<file path="src/rtl/fadd_sched.sv">
// fadd_sched: round-robin scheduler sharing one fp add/sub pipeline among NREQ requesters.
// Optional macro FADD_SCHED_PERF_EN adds saturating per-requester issue counters (perf_cnt).
module fadd_sched #(
   parameter int NREQ = 4,
   parameter int LAT  = 7,
   parameter int IDW  = $clog2(NREQ)
) (
   input  logic                 clk,
   input  logic                 rst,
   input  logic                 sched_en,
   input  logic [NREQ-1:0]      req_valid,
   output logic [NREQ-1:0]      req_ready,
   input  logic [NREQ*32-1:0]   req_a,
   input  logic [NREQ*32-1:0]   req_b,
   input  logic [NREQ-1:0]      req_op,
   output logic [31:0]          fa_v1,
   output logic [31:0]          fa_v2,
   output logic                 fa_op,
   input  logic [31:0]          fa_vres,
   output logic                 rsp_valid,
   output logic [IDW-1:0]       rsp_id,
   output logic [31:0]          rsp_data,
`ifdef FADD_SCHED_PERF_EN
   output logic [NREQ*16-1:0]   perf_cnt,
`endif
   output logic                 busy
);

   logic [IDW-1:0]        ptr_q, ptr_d;
   logic [IDW-1:0]        gnt_id, sel, tag_id_d;
   logic                  issue;
   int                    idx;

   logic [31:0]           fa_v1_q, fa_v2_q;
   logic                  fa_op_q;
   logic [LAT:0]          vld_q;
   logic [LAT:0][IDW-1:0] tid_q;
   logic                  rsp_valid_q;
   logic [IDW-1:0]        rsp_id_q;
   logic [31:0]           rsp_data_q;

   // Grant is a pure function of req_valid, sched_en and ptr; the first valid at or after ptr wins.
   always_comb begin
      req_ready = '0;
      gnt_id    = '0;
      issue     = 1'b0;
      sel       = '0;
      idx       = 0;
      if (sched_en) begin
         for (int off = 0; off < NREQ; off++) begin
            idx = int'(ptr_q) + off;
            if (idx >= NREQ) idx = idx - NREQ;
            sel = IDW'(idx);
            if (!issue && req_valid[sel]) begin
               issue  = 1'b1;
               gnt_id = sel;
            end
         end
      end
      if (issue) req_ready[gnt_id] = 1'b1;
   end

   always_comb begin
      ptr_d    = ptr_q;
      tag_id_d = '0;
      if (issue) begin
         ptr_d    = (int'(gnt_id) == NREQ-1) ? '0 : gnt_id + 1'b1;
         tag_id_d = gnt_id;
      end
   end

   always_ff @(posedge clk) begin
      if (rst) begin
         ptr_q       <= '0;
         fa_v1_q     <= '0;
         fa_v2_q     <= '0;
         fa_op_q     <= 1'b0;
         vld_q       <= '0;
         tid_q       <= '0;
         rsp_valid_q <= 1'b0;
         rsp_id_q    <= '0;
         rsp_data_q  <= '0;
      end else begin
         ptr_q <= ptr_d;
         if (issue) begin
            fa_v1_q <= req_a[32*gnt_id +: 32];
            fa_v2_q <= req_b[32*gnt_id +: 32];
            fa_op_q <= req_op[gnt_id];
         end
         // Final tag stage lines up with fa_vres; stale datapath output is masked by vld=0.
         vld_q       <= {vld_q[LAT-1:0], issue};
         tid_q       <= {tid_q[LAT-1:0], tag_id_d};
         rsp_valid_q <= vld_q[LAT];
         rsp_id_q    <= tid_q[LAT];
         if (vld_q[LAT]) rsp_data_q <= fa_vres;
      end
   end

   assign fa_v1     = fa_v1_q;
   assign fa_v2     = fa_v2_q;
   assign fa_op     = fa_op_q;
   assign rsp_valid = rsp_valid_q;
   assign rsp_id    = rsp_id_q;
   assign rsp_data  = rsp_data_q;
   assign busy      = (|vld_q) | rsp_valid_q;

`ifdef FADD_SCHED_PERF_EN
   logic [NREQ-1:0][15:0] perf_q;

   always_ff @(posedge clk) begin
      if (rst) begin
         perf_q <= '0;
      end else if (issue && perf_q[gnt_id] != 16'hFFFF) begin
         perf_q[gnt_id] <= perf_q[gnt_id] + 16'd1;
      end
   end

   assign perf_cnt = perf_q;
`endif

endmodule

</file>
<file path="config.mk">
export PLATFORM = asap7
export DESIGN_NAME = fadd_sched
export DESIGN_NICKNAME = d
export VERILOG_FILES = /design/src/rtl/fadd_sched.sv
export SDC_FILE = /design/constraint.sdc
export NUM_CORES = 1
export LEC_CHECK = 0
export ABC_AREA = 1
export BUFFER_PORTS_ARGS = -buffer_cell BUFx2_ASAP7_75t_R
export CORE_ASPECT_RATIO = 0.8
export CORE_UTILIZATION = 45
export CORNER = BC
export DETAILED_ROUTE_END_ITERATION = 16
export PLACE_DENSITY = 0.71
export SETUP_SLACK_MARGIN = 5.0
export SLEW_MARGIN = 25
export SYNTH_ARGS = -nofsm -noshare
export SYNTH_HDL_FRONTEND = slang
export SYNTH_SLANG_ARGS = --single-unit
export TNS_END_PERCENT = 5
</file>
<file path="constraint.sdc">
# times in ps, capacitances in fF
create_clock -name clk -period 300 [get_ports clk]
set_input_delay 0 -clock clk [delete_from_list [all_inputs] [get_ports clk]]
set_output_delay 0 -clock clk [all_outputs]
set_load 5 [all_outputs]
</file>
==> summary.md, run 1 <==
| Metric | Value |
|---|---|
| M4 WL | `730 µm` |
| Most frequent cells in the layout | `1114 x BUFx2, 203 x AOI21x1, 136 x OAI21x1` |
| FF+latch count, synth | `~130` |
| CP arrival | `303 ps` |
| Fill cells | `around 1100` |
| DR top layer | `M5` |
| Post-synthesis sequential area ratio | `0.266` |
| XOR/XNOR share of the synthesized area | `0.00116` |
| CTS H-tree lvls | `4` |
| Clk pwr share | `0.241` |
| Inserted Diodes | `0` |
| Post-synthesis compound-gate area fraction | `0.356` |
| CP endpoint kind | `output port` |
| Worst Slack Setup Final | `-2.84 ps` |
| Post-route DRC | `0` |
| Syn avg cell area | `0.125 µm²` |
| Hold path depth | `7` |
| Nets | `2516` |
| Status | `finished, violations left` |
| Routed wl M3 | `2840 µm` |
| Sequential Power Share | `0.228` |
| Internal | `1.82 mW` |
| Max-Cap Viols | `0` |
| WL per Instance | `2.38 µm` |
| RSZ-0062 raised after global routing | `true` |
| Mapped Cells | `roughly 1100` |
| Sw power | `1.41 mW` |
| Inserted Clock Buffers | `17` |
| Failing checks | `hold timing, setup timing` |
| Synth unique cells | `22` |
| Drt pass-1 iters | `4` |
| Die area | `382 µm²` |
| Most common cell after layout, fill and taps aside | `BUFx2` |
| Final hold vios | `64` |
| Post-synthesis simple-gate area fraction | `0.270` |
| GRT Residual Overflow | `0` |
| Area Overhead vs Synth | `69.7%` |
| CTS max path bufs | `2` |
| Synth Net Count | `1401` |
| Slew Limit Fails | `0` |
| Final setup violation count | `2` |
| Starting Density | `0.459` |
| Chip Height | `about 18 µm` |
| CTS tree | `built` |
| Drt initial violations | `229` |
| Worst Setup Start Kind | `flop` |
| Antenna Nets Post-Route | `0` |
| Vias in the first global route | `13100` |
| Dpl hpwl | `2950 µm` |
| Layout cell share with drive strength beyond 1 | `0.586` |
| Tcrit/Tclk final | `1.01` |
| GRT Overall Usage | `0.138` |
| First-pass GRT wire length | `6780 µm` |
| Sw frac | `0.436` |
| Req. time, crit path | `300 ps` |
| Critical path class | `reg -> out` |
| Die span in x | `between 20 and 25 µm` |
| Slew margin rel. | `0.420` |
| Power Density | `13800 nW/µm²` |
| Design Power | `3.23 mW` |
| Leak Pwr | `139 nW` |
| Row cnt | `57` |
| DRT Wirelength | `~5600 µm` |
| Clock sinks | `between 100 and 150` |
| Synthesized area | `between 100 and 150 µm²` |
| Clk Latency, worst-skew pair | `63 ps` |
| Root Buffer | `BUFx4` |
| FMAX | `3300 MHz` |
| Worst-Margin Slew | `186 ps` |
| Warnings, synthesis | `1` |
| Vias per inst | `6.79` |
| Via Count | `15900` |
| Peak VDD IR | `5110 µV` |
| IO Pins | `a little over 400` |
| Main combinational cell family by area after synthesis | `compound AO/OA/AOI/OAI gates` |
| Clock transition at the registers of the reported paths | `15 ps` |
| R2R depth | `13` |
| Min Clock Period, post-route | `between 300 and 400 ps` |
| Adder-Cell Fraction of Synth Area | `0` |
| Hold_ws | `-13.8 ps` |
| I/O Buffers | `403` |
| Clock Skew | `4.42 ps` |
| Largest net degree at the start of global routing | `between 90 and 100` |
| Comb pwr share | `0.531` |
| Length of routed wiring on M2 | `1650 µm` |
| Worst Hold Class | `in -> reg` |
| GP Congestion | `0.575` |
| Critical path peak fanout | `6` |
| Core area | `301 µm²` |
-- cells in the mapped netlist, drive strengths merged --
library cell,count,share of area
OA211,32,0.027
NAND2,63,0.042
AO21,68,0.043
OAI21,136,0.11
AND5,1,0.00084
BUF,108,0.070
NOR2,107,0.069
DFFHQN,126,0.27
AND2,4,0.0025
AOI21,203,0.17
NOR3,1,0.0012
XOR2,1,0.0012
AND3,4,0.0025
NAND3,131,0.15
INV,117,0.038
-- sequential cells by signal, summed over array words and instances (netlist names) --
signal     flops
vld_q          8
rsp_valid      1
ptr_q          2
fa_v2         32
fa_op          1
rsp_data      32
tid_q         16
fa_v1         32
rsp_id         2
-- critical path, stage by stage (launching register included) --
cell      delay, ps
DFFHQNx2         57
BUFx3            21
NAND2x1          11
NAND2x1           9
NAND2x1          16
NOR2x1           19
BUFx3            18
AOI21x1           9
NAND2x1           8
OAI21x1          14
BUFx6f           17
AND3x1           19
BUFx3            18
-- final cells by class --
type | instances | area (µm²) | share of cell area
timing repair buffer | 1203 | 93.6 | 0.399
multi-input combinational | 751 | 88.4 | 0.377
sequential | 126 | 36.8 | 0.157
inverter | 117 | 5.31 | 0.0226
clock buffer | 18 | 3.81 | 0.0162
tap | 114 | 3.32 | 0.0142
clock inverter | 14 | 3.24 | 0.0138
timing repair inverter | 1 | 0.0583 | 0.000249
-- metal layers --
layer | vias up | GRT usage
M5 | 0 | 0.0473
M7 | - | 0
M2 | 8142 | 0.295
M6 | 0 | 0
M4 | 325 | 0.0627
M1 | 5923 | -
M3 | 1521 | 0.272
-- metrics by stage --
step                setup WS [ps]  cell area, µm²  std cells   util  TNS, ps
floorplan                    50.7             138       1102      -        0
detailed placement           17.5             169       1564  0.562        0
global route                -13.3             235       2344  0.780    -71.7
finish                      -2.84             235       2344  0.780    -3.74
global placement             20.8             169       1564  0.562        0
CTS                          3.02             202       1941  0.672        0
-- worst paths after layout --
| path | end | start | slack, ps |
|---|---|---|---|
| worst min-delay path | fa_v1[19] | req_a[19] | -14 |
| worst max-delay path | req_ready[0] | ptr_q[0] | -3 |
| worst min register to register | tid_q[8] | tid_q[6] | 29 |
| worst max register to register | fa_v2[14] | ptr_q[0] | -0.9 |
-- power by group through the flow --
stage / Clock, mW / Sequential (mW) / Combinational, mW
after floorplan: 0 / 0.747 / 1.06
after global placement: 0 / 0.752 / 1.33
after detailed placement: 0 / 0.753 / 1.33
after CTS: 0.780 / 0.733 / 1.48
after global routing: 0.804 / 0.736 / 1.76
final: 0.779 / 0.735 / 1.72
-- cell families after synthesis --
family / after synthesis
xor gates and xnor gates: 1
and+or+nand+nor: 311
AOI/OAI and AO/OA: 439
buffers and inverters: 225
DFF: 126
-- what timing repair did --
item | CTS | global route
setup buffers | 18 | 9
hold endpoints to repair | 122 | 97
gates resized for setup | 21 | 29
cloned | 3 | 2
pin swaps | 10 | 14
endpoints found under the setup margin | 4 | 66
hold buffers | 324 | 392
Power figures use the tool's default switching activity.
==> run 2: changes to the inputs <==
--- a/config.mk
+++ b/config.mk
@@ -11,6 +11,7 @@
 export CORE_UTILIZATION = 45
 export CORNER = BC
 export DETAILED_ROUTE_END_ITERATION = 16
+export GPL_TIMING_DRIVEN = 0
 export PLACE_DENSITY = 0.71
 export SETUP_SLACK_MARGIN = 5.0
 export SLEW_MARGIN = 25
==> run 2 against run 1 <==
Net effect: the run ends with hold timing unresolved; non-clock buffer count grew 60; wire length shrank 0.81%; power shrank 1.3%; hold slack lost 15 ps; critical path type is now reg -> reg.
==> summary.md, run 2 (same netlist as run 1, synthesis figures left out) <==
| Metric | Value |
|---|---|
| Clock transition at the registers of the reported paths | `13 ps (-2 ps)` |
| Most common cell after layout, fill and taps aside | `BUFx2` |
| Placed cells | `1619 (+3.5%)` |
| Post-route DRC | `0 (unchanged)` |
| Slew Limit Fails | `0 (unchanged)` |
| Vias in the first global route | `13300 (+1.4%)` |
| Drt pass-1 iters | `5 (+1)` |
| Routed wl M3 | `2760 µm (-2.6%)` |
| Clock Skew | `3.85 ps (-0.575 ps)` |
| Power Density | `13700 nW/µm² (-0.71%)` |
| GRT Overall Usage | `0.138 (+0.000138)` |
| Final TNS setup | `0 ps (+3.74 ps)` |
| FMAX | `3340 MHz (+1.2%)` |
| DRT Wirelength | `5520 µm (-0.81%)` |
| Core area | `301 µm² (unchanged)` |
| Via Count | `16200 (+1.7%)` |
| Row cnt | `57 (unchanged)` |
| Chip Height | `17.7 µm (unchanged)` |
| GRT busiest layer | `M2` |
| WL per Instance | `2.30 µm (-3.2%)` |
| Max-Cap Viols | `0 (unchanged)` |
| Peak VDD IR | `5570 µV (+9.0%)` |
| Vias per inst | `6.74 (-0.76%)` |
| Antenna Nets Post-Route | `0 (unchanged)` |
| Starting Density | `0.459 (unchanged)` |
| Final std cells w/o fill | `2402 (+2.5%)` |
| Dpl hpwl | `3240 µm (+9.7%)` |
| Inserted Diodes | `0 (unchanged)` |
| CTS tree | `built` |
| GP Congestion | `0.584 (+1.6%)` |
| Worst Hold Class | `in -> reg` |
| Critical Path Start | `ptr_q[0]` |
| Worst Setup Start Kind | `flop` |
| Tcrit/Tclk final | `0.998 (-0.0117)` |
| CTS H-tree lvls | `4 (unchanged)` |
| Clock sinks | `126 (unchanged)` |
| Area Overhead vs Synth | `68.6%` |
| Req. time, crit path | `351 ps (+51 ps)` |
| Root Buffer | `BUFx4` |
| Slew margin rel. | `0.818 (+0.398)` |
| Critical path peak fanout | `10 (+4)` |
| Length of routed wiring on M2 | `1680 µm (+1.7%)` |
| CP endpoint kind | `flop` |
| GR Util M3 | `0.265 (-0.00691)` |
| Status | `finished, violations left` |
| Hold_sp | `req_b[125]` |
| Drt initial violations | `241 (+5.2%)` |
| Design Power | `3.19 mW (-1.3%)` |
| I/O Buffers | `403 (unchanged)` |
| GR Util M2 | `0.301 (+0.00591)` |
| Final hold vios | `64 (unchanged)` |
| RSZ-0062 raised after global routing | `true` |
| Layout cell share with drive strength beyond 1 | `0.591 (+0.00525)` |
| Critical path class | `reg -> reg` |
| Dpl cell area | `171 µm² (+1.1%)` |
| Hold_ws | `-29.1 ps (-15.3 ps)` |
| First-pass GRT wire length | `6740 µm (-0.65%)` |
| Largest net degree at the start of global routing | `17 (-82%)` |
| Die area | `382 µm² (unchanged)` |
| Nets | `2575 (+2.3%)` |
| IO Pins | `404 (unchanged)` |
| M4 WL | `738 µm (+1.1%)` |
| Most frequent cells in the layout | `1188 x BUFx2, 203 x AOI21x1, 136 x OAI21x1` |
| Leak Pwr | `138 nW (-0.62%)` |
| Worst-Margin Slew | `58.4 ps (-127 ps)` |
| Die span in x | `21.6 µm (unchanged)` |
| CP arrival | `351 ps (+48 ps)` |
| Finished Cell Area | `233 µm² (-0.64%)` |
| Inserted Clock Buffers | `17 (unchanged)` |
| CTS max path bufs | `2 (unchanged)` |
| Final setup violation count | `0 (-2)` |
| Crit Reg-Reg Startpoint | `ptr_q[0]` |
| Clk Latency, worst-skew pair | `63 ps (about the same)` |
| GRT Residual Overflow | `0 (unchanged)` |
| Min Clock Period, post-route | `299 ps (-3.51 ps)` |
| M4 Usage GRT | `0.0604 (-0.00226)` |
| Failing checks | `hold timing` |
[run 2: cell type report]
type	instances	area [µm²]
multi-input cells	751	87.1
repair buffers	1155	84.5
fillers	1272	67.8
flip-flops and latches	126	36.8
plain buffers	108	10.3
inverters	117	5.29
clock buffers	20	4.27
well taps	114	3.32
clock inverters	11	1.57
[run 2: per-layer routing]
metal  share of wire  vias to the layer above
M7           0.00036                        -
M6                 0                        2
M5             0.062                        4
M4              0.13                      322
M3              0.50                     1479
M2              0.30                     8324
M1                 -                     6049
[run 2: timing repair]
item	4_1_cts	5_1_grt
cloned	0	1
gates resized for setup	20	13
endpoints found under the setup margin	4	30
endpoints found under the hold margin	126	97
setup buffers	5	10
pin swaps	2	20
hold buffers	334	402
[run 2: worst paths after layout]
check	end	slack, ps	depth (start not counted)
hold reg to reg	tid_q[10]	30	1
hold / removal	fa_v2[29]	-29	5
setup / recovery	fa_v2[11]	0.7	15
setup reg to reg	fa_v2[11]	0.7	15
[run 2: critical path, stage by stage, from the launching register on]
cell and delay, ps:
DFFHQNx1 39, BUFx6f 17, BUFx3 15, NAND2x1 7, NAND2x1 17, NOR2x1 17
NOR2x1 18, NAND2x2 9, BUFx3 15, NAND2x2 13, BUFx3 25, BUFx3 31
NAND3x1 13, AOI21x1 14, NOR2x1 14, AOI21x1 10
[run 2: power by group]
part           internal (mW)  leakage, nW  switching (mW)
clock network          0.433         5.06           0.321
logic                  0.692          112            1.01
registers              0.705         20.5          0.0290
total                   1.83          138            1.36
[run 2: stage by stage]
stage                     worst slack, ps  utilization
after global routing                -6.45        0.775
after global placement               24.2        0.568
final                               0.668        0.775
after CTS                            4.54        0.673
after floorplan                      50.7            -
after detailed placement             23.6        0.568
==> run 3: changes to the inputs <==
--- a/config.mk
+++ b/config.mk
@@ -7,7 +7,7 @@
 export LEC_CHECK = 0
 export ABC_AREA = 1
 export BUFFER_PORTS_ARGS = -buffer_cell BUFx2_ASAP7_75t_R
-export CORE_ASPECT_RATIO = 0.8
+export CORE_ASPECT_RATIO = 1.5
 export CORE_UTILIZATION = 45
 export CORNER = BC
 export DETAILED_ROUTE_END_ITERATION = 16
==> run 3 against run 2 <==
Net effect: the run still ends with hold timing unresolved; cell count up 2.3%; global-route usage increased by 0.070 points; power rose by 7.5%; wire length rose by 0.53%; sequential power about the same; critical endpoint is now fa_v1[11].
==> summary.md, run 3 (same netlist as run 1, synthesis figures left out) <==
| Metric | Value |
|---|---|
| Status | `finished, violations left` |
| Failing checks | `hold timing` |
| Slew margin rel. | `0.813 (-0.00507)` |
| Nets | `2585 (+0.39%)` |
| Slew Limit Fails | `0 (unchanged)` |
| CTS max path bufs | `2 (unchanged)` |
| Post-Route Utilization | `0.779 (+0.00388)` |
| Final TNS setup | `0 ps (unchanged)` |
| Min Clock Period, post-route | `292 ps (-7.32 ps)` |
| Sequential cell area | `36.7 µm² (about the same)` |
| Power Density | `14500 nW/µm² (+5.8%)` |
| CTS H-tree lvls | `4 (unchanged)` |
| Dpl hpwl | `3300 µm (+1.8%)` |
| Most common cell after layout, fill and taps aside | `BUFx2` |
| IO Pins | `404 (unchanged)` |
| Area of the multi-input gates | `86.8 µm² (-0.33%)` |
| Drt initial violations | `244 (+1.2%)` |
| Clock Skew | `4.00 ps (+0.151 ps)` |
| DRT Wirelength | `5550 µm (+0.53%)` |
| Leak Pwr | `141 nW (+1.9%)` |
| GP Congestion | `0.563 (-3.6%)` |
| Final hold vios | `47 (-27%)` |
| Max-Cap Viols | `0 (unchanged)` |
| Peak VDD IR | `6270 µV (+13%)` |
| Hold_ws | `-23.8 ps (+5.34 ps)` |
| CP endpoint kind | `flop` |
| Chip Height | `23.5 µm (+33%)` |
| Final setup violation count | `0 (unchanged)` |
| WL per Instance | `2.26 µm (-1.7%)` |
| Vias per inst | `6.50 (-3.5%)` |
| Layout cell share with drive strength beyond 1 | `0.591 (-0.000655)` |
| Drt pass-1 iters | `4 (-1)` |
| First-pass GRT wire length | `6760 µm (+0.22%)` |
| Die area | `383 µm² (+0.26%)` |
| Inserted Clock Buffers | `17 (unchanged)` |
| CTS tree | `built` |
| Root Buffer | `BUFx8` |
| Critical path peak fanout | `10 (unchanged)` |
| CP arrival | `339 ps (-12 ps)` |
| I/O Buffers | `403 (unchanged)` |
| M4 WL | `684 µm (-7.3%)` |
| Design Power | `3.42 mW (+7.5%)` |
| Starting Density | `0.455 (-0.00489)` |
| Clock sinks | `126 (unchanged)` |
| Clock transition at the registers of the reported paths | `10 ps (-4 ps)` |
| Routed wl M3 | `2960 µm (+7.1%)` |
| Worst-Margin Slew | `60.0 ps (+1.62 ps)` |
| Antenna Nets Post-Route | `0 (unchanged)` |
| Via Count | `16000 (-1.3%)` |
| Worst Hold Class | `in -> reg` |
| Length of routed wiring on M2 | `1550 µm (-7.5%)` |
| Post-route DRC | `0 (unchanged)` |
| Req. time, crit path | `347 ps (-4 ps)` |
| Critical path class | `reg -> reg` |
| Core area | `304 µm² (+1.1%)` |
| Row cnt | `79 (+39%)` |
| FMAX | `3420 MHz (+2.5%)` |
| Largest net degree at the start of global routing | `17 (unchanged)` |
| Area Overhead vs Synth | `71.3%` |
| Most frequent cells in the layout | `1207 x BUFx2, 203 x AOI21x1, 136 x OAI21x1` |
| Inserted Diodes | `0 (unchanged)` |
| Fill cells | `1131 (-11%)` |
| GRT Overall Usage | `0.139 (+0.000704)` |
| Worst Setup Start Kind | `flop` |
| RSZ-0062 raised after global routing | `true` |
| Vias in the first global route | `13200 (-0.38%)` |
| Tcrit/Tclk final | `0.973 (-0.0244)` |
| Die span in x | `16.3 µm (-24%)` |
| Clk Latency, worst-skew pair | `59 ps (-4 ps)` |
| GRT Residual Overflow | `0 (unchanged)` |
run 3: cell types whose count changed in the layout (fill, tap and decap cells not counted), sizes merged:
cell / before / now
INV: 126 / 125
BUF: 1283 / 1295
run 3: critical path, cell delays in order (launching register included):
cell and delay (ps):
DFFHQNx1 38, BUFx6f 17, XOR2x2 33, BUFx3 16
OAI21x1 8, NAND2x1 13, AND3x1 24, OAI21x1 10
BUFx6f 16, BUFx3 14, BUFx2 29, AOI21x1 16
BUFx2 17, NOR2x1 10, AOI21x1 10
run 3: worst paths after layout:
path                                  from        end  slack [ps]  cells after the start
worst max-delay path              ptr_q[0]  fa_v1[11]           8                     14
worst min-delay path            req_b[105]   fa_v2[9]         -24                      5
worst max register to register    ptr_q[0]  fa_v1[11]           8                     14
worst min register to register   tid_q[15]  rsp_id[1]          29                      1
run 3: metrics by stage:
step           instance area [µm²]  hold slack (ps)  worst slack (ps)  instances
3_3_place_gp                   172             22.3              20.3       1663
6_report                       237            -23.8              7.99       2457
4_1_cts                        206            -35.3              3.77       2039
3_5_place_dp                   172             22.4              20.6       1663
5_1_grt                        237            -25.3              2.09       2457
2_1_floorplan                  138             10.7              50.7       1102
run 3: repair_timing:
action	in CTS	in global routing
setup buffers	2	8
hold buffers	342	410
resized for setup	15	6
gates cloned	0	0
pin swaps	0	9
endpoints found under the setup margin	4	38
hold endpoints to repair	111	97
run 3: where the power goes:
| part | switching [mW] | internal, mW |
|---|---|---|
| Clock | 0.357 | 0.655 |
| Combinational | 0.997 | 0.681 |
| Sequential | 0.0283 | 0.706 |
run 3: metal layers:
metal | vias to the layer above | GRT usage
M1 | 6070 | -
M2 | 8235 | 0.255
M3 | 1337 | 0.302
M4 | 322 | 0.0637
M5 | 4 | 0.0563
M6 | 4 | 0
M7 | - | 0
run 3: cell type report:
class | count | share of cell area
buffer | 108 | 0.0431
clock buffer | 22 | 0.0277
clock inverter | 10 | 0.00640
inverter | 117 | 0.0222
multi-input combinational | 751 | 0.367
sequential | 126 | 0.155
tap | 158 | 0.0195
timing repair buffer | 1165 | 0.359
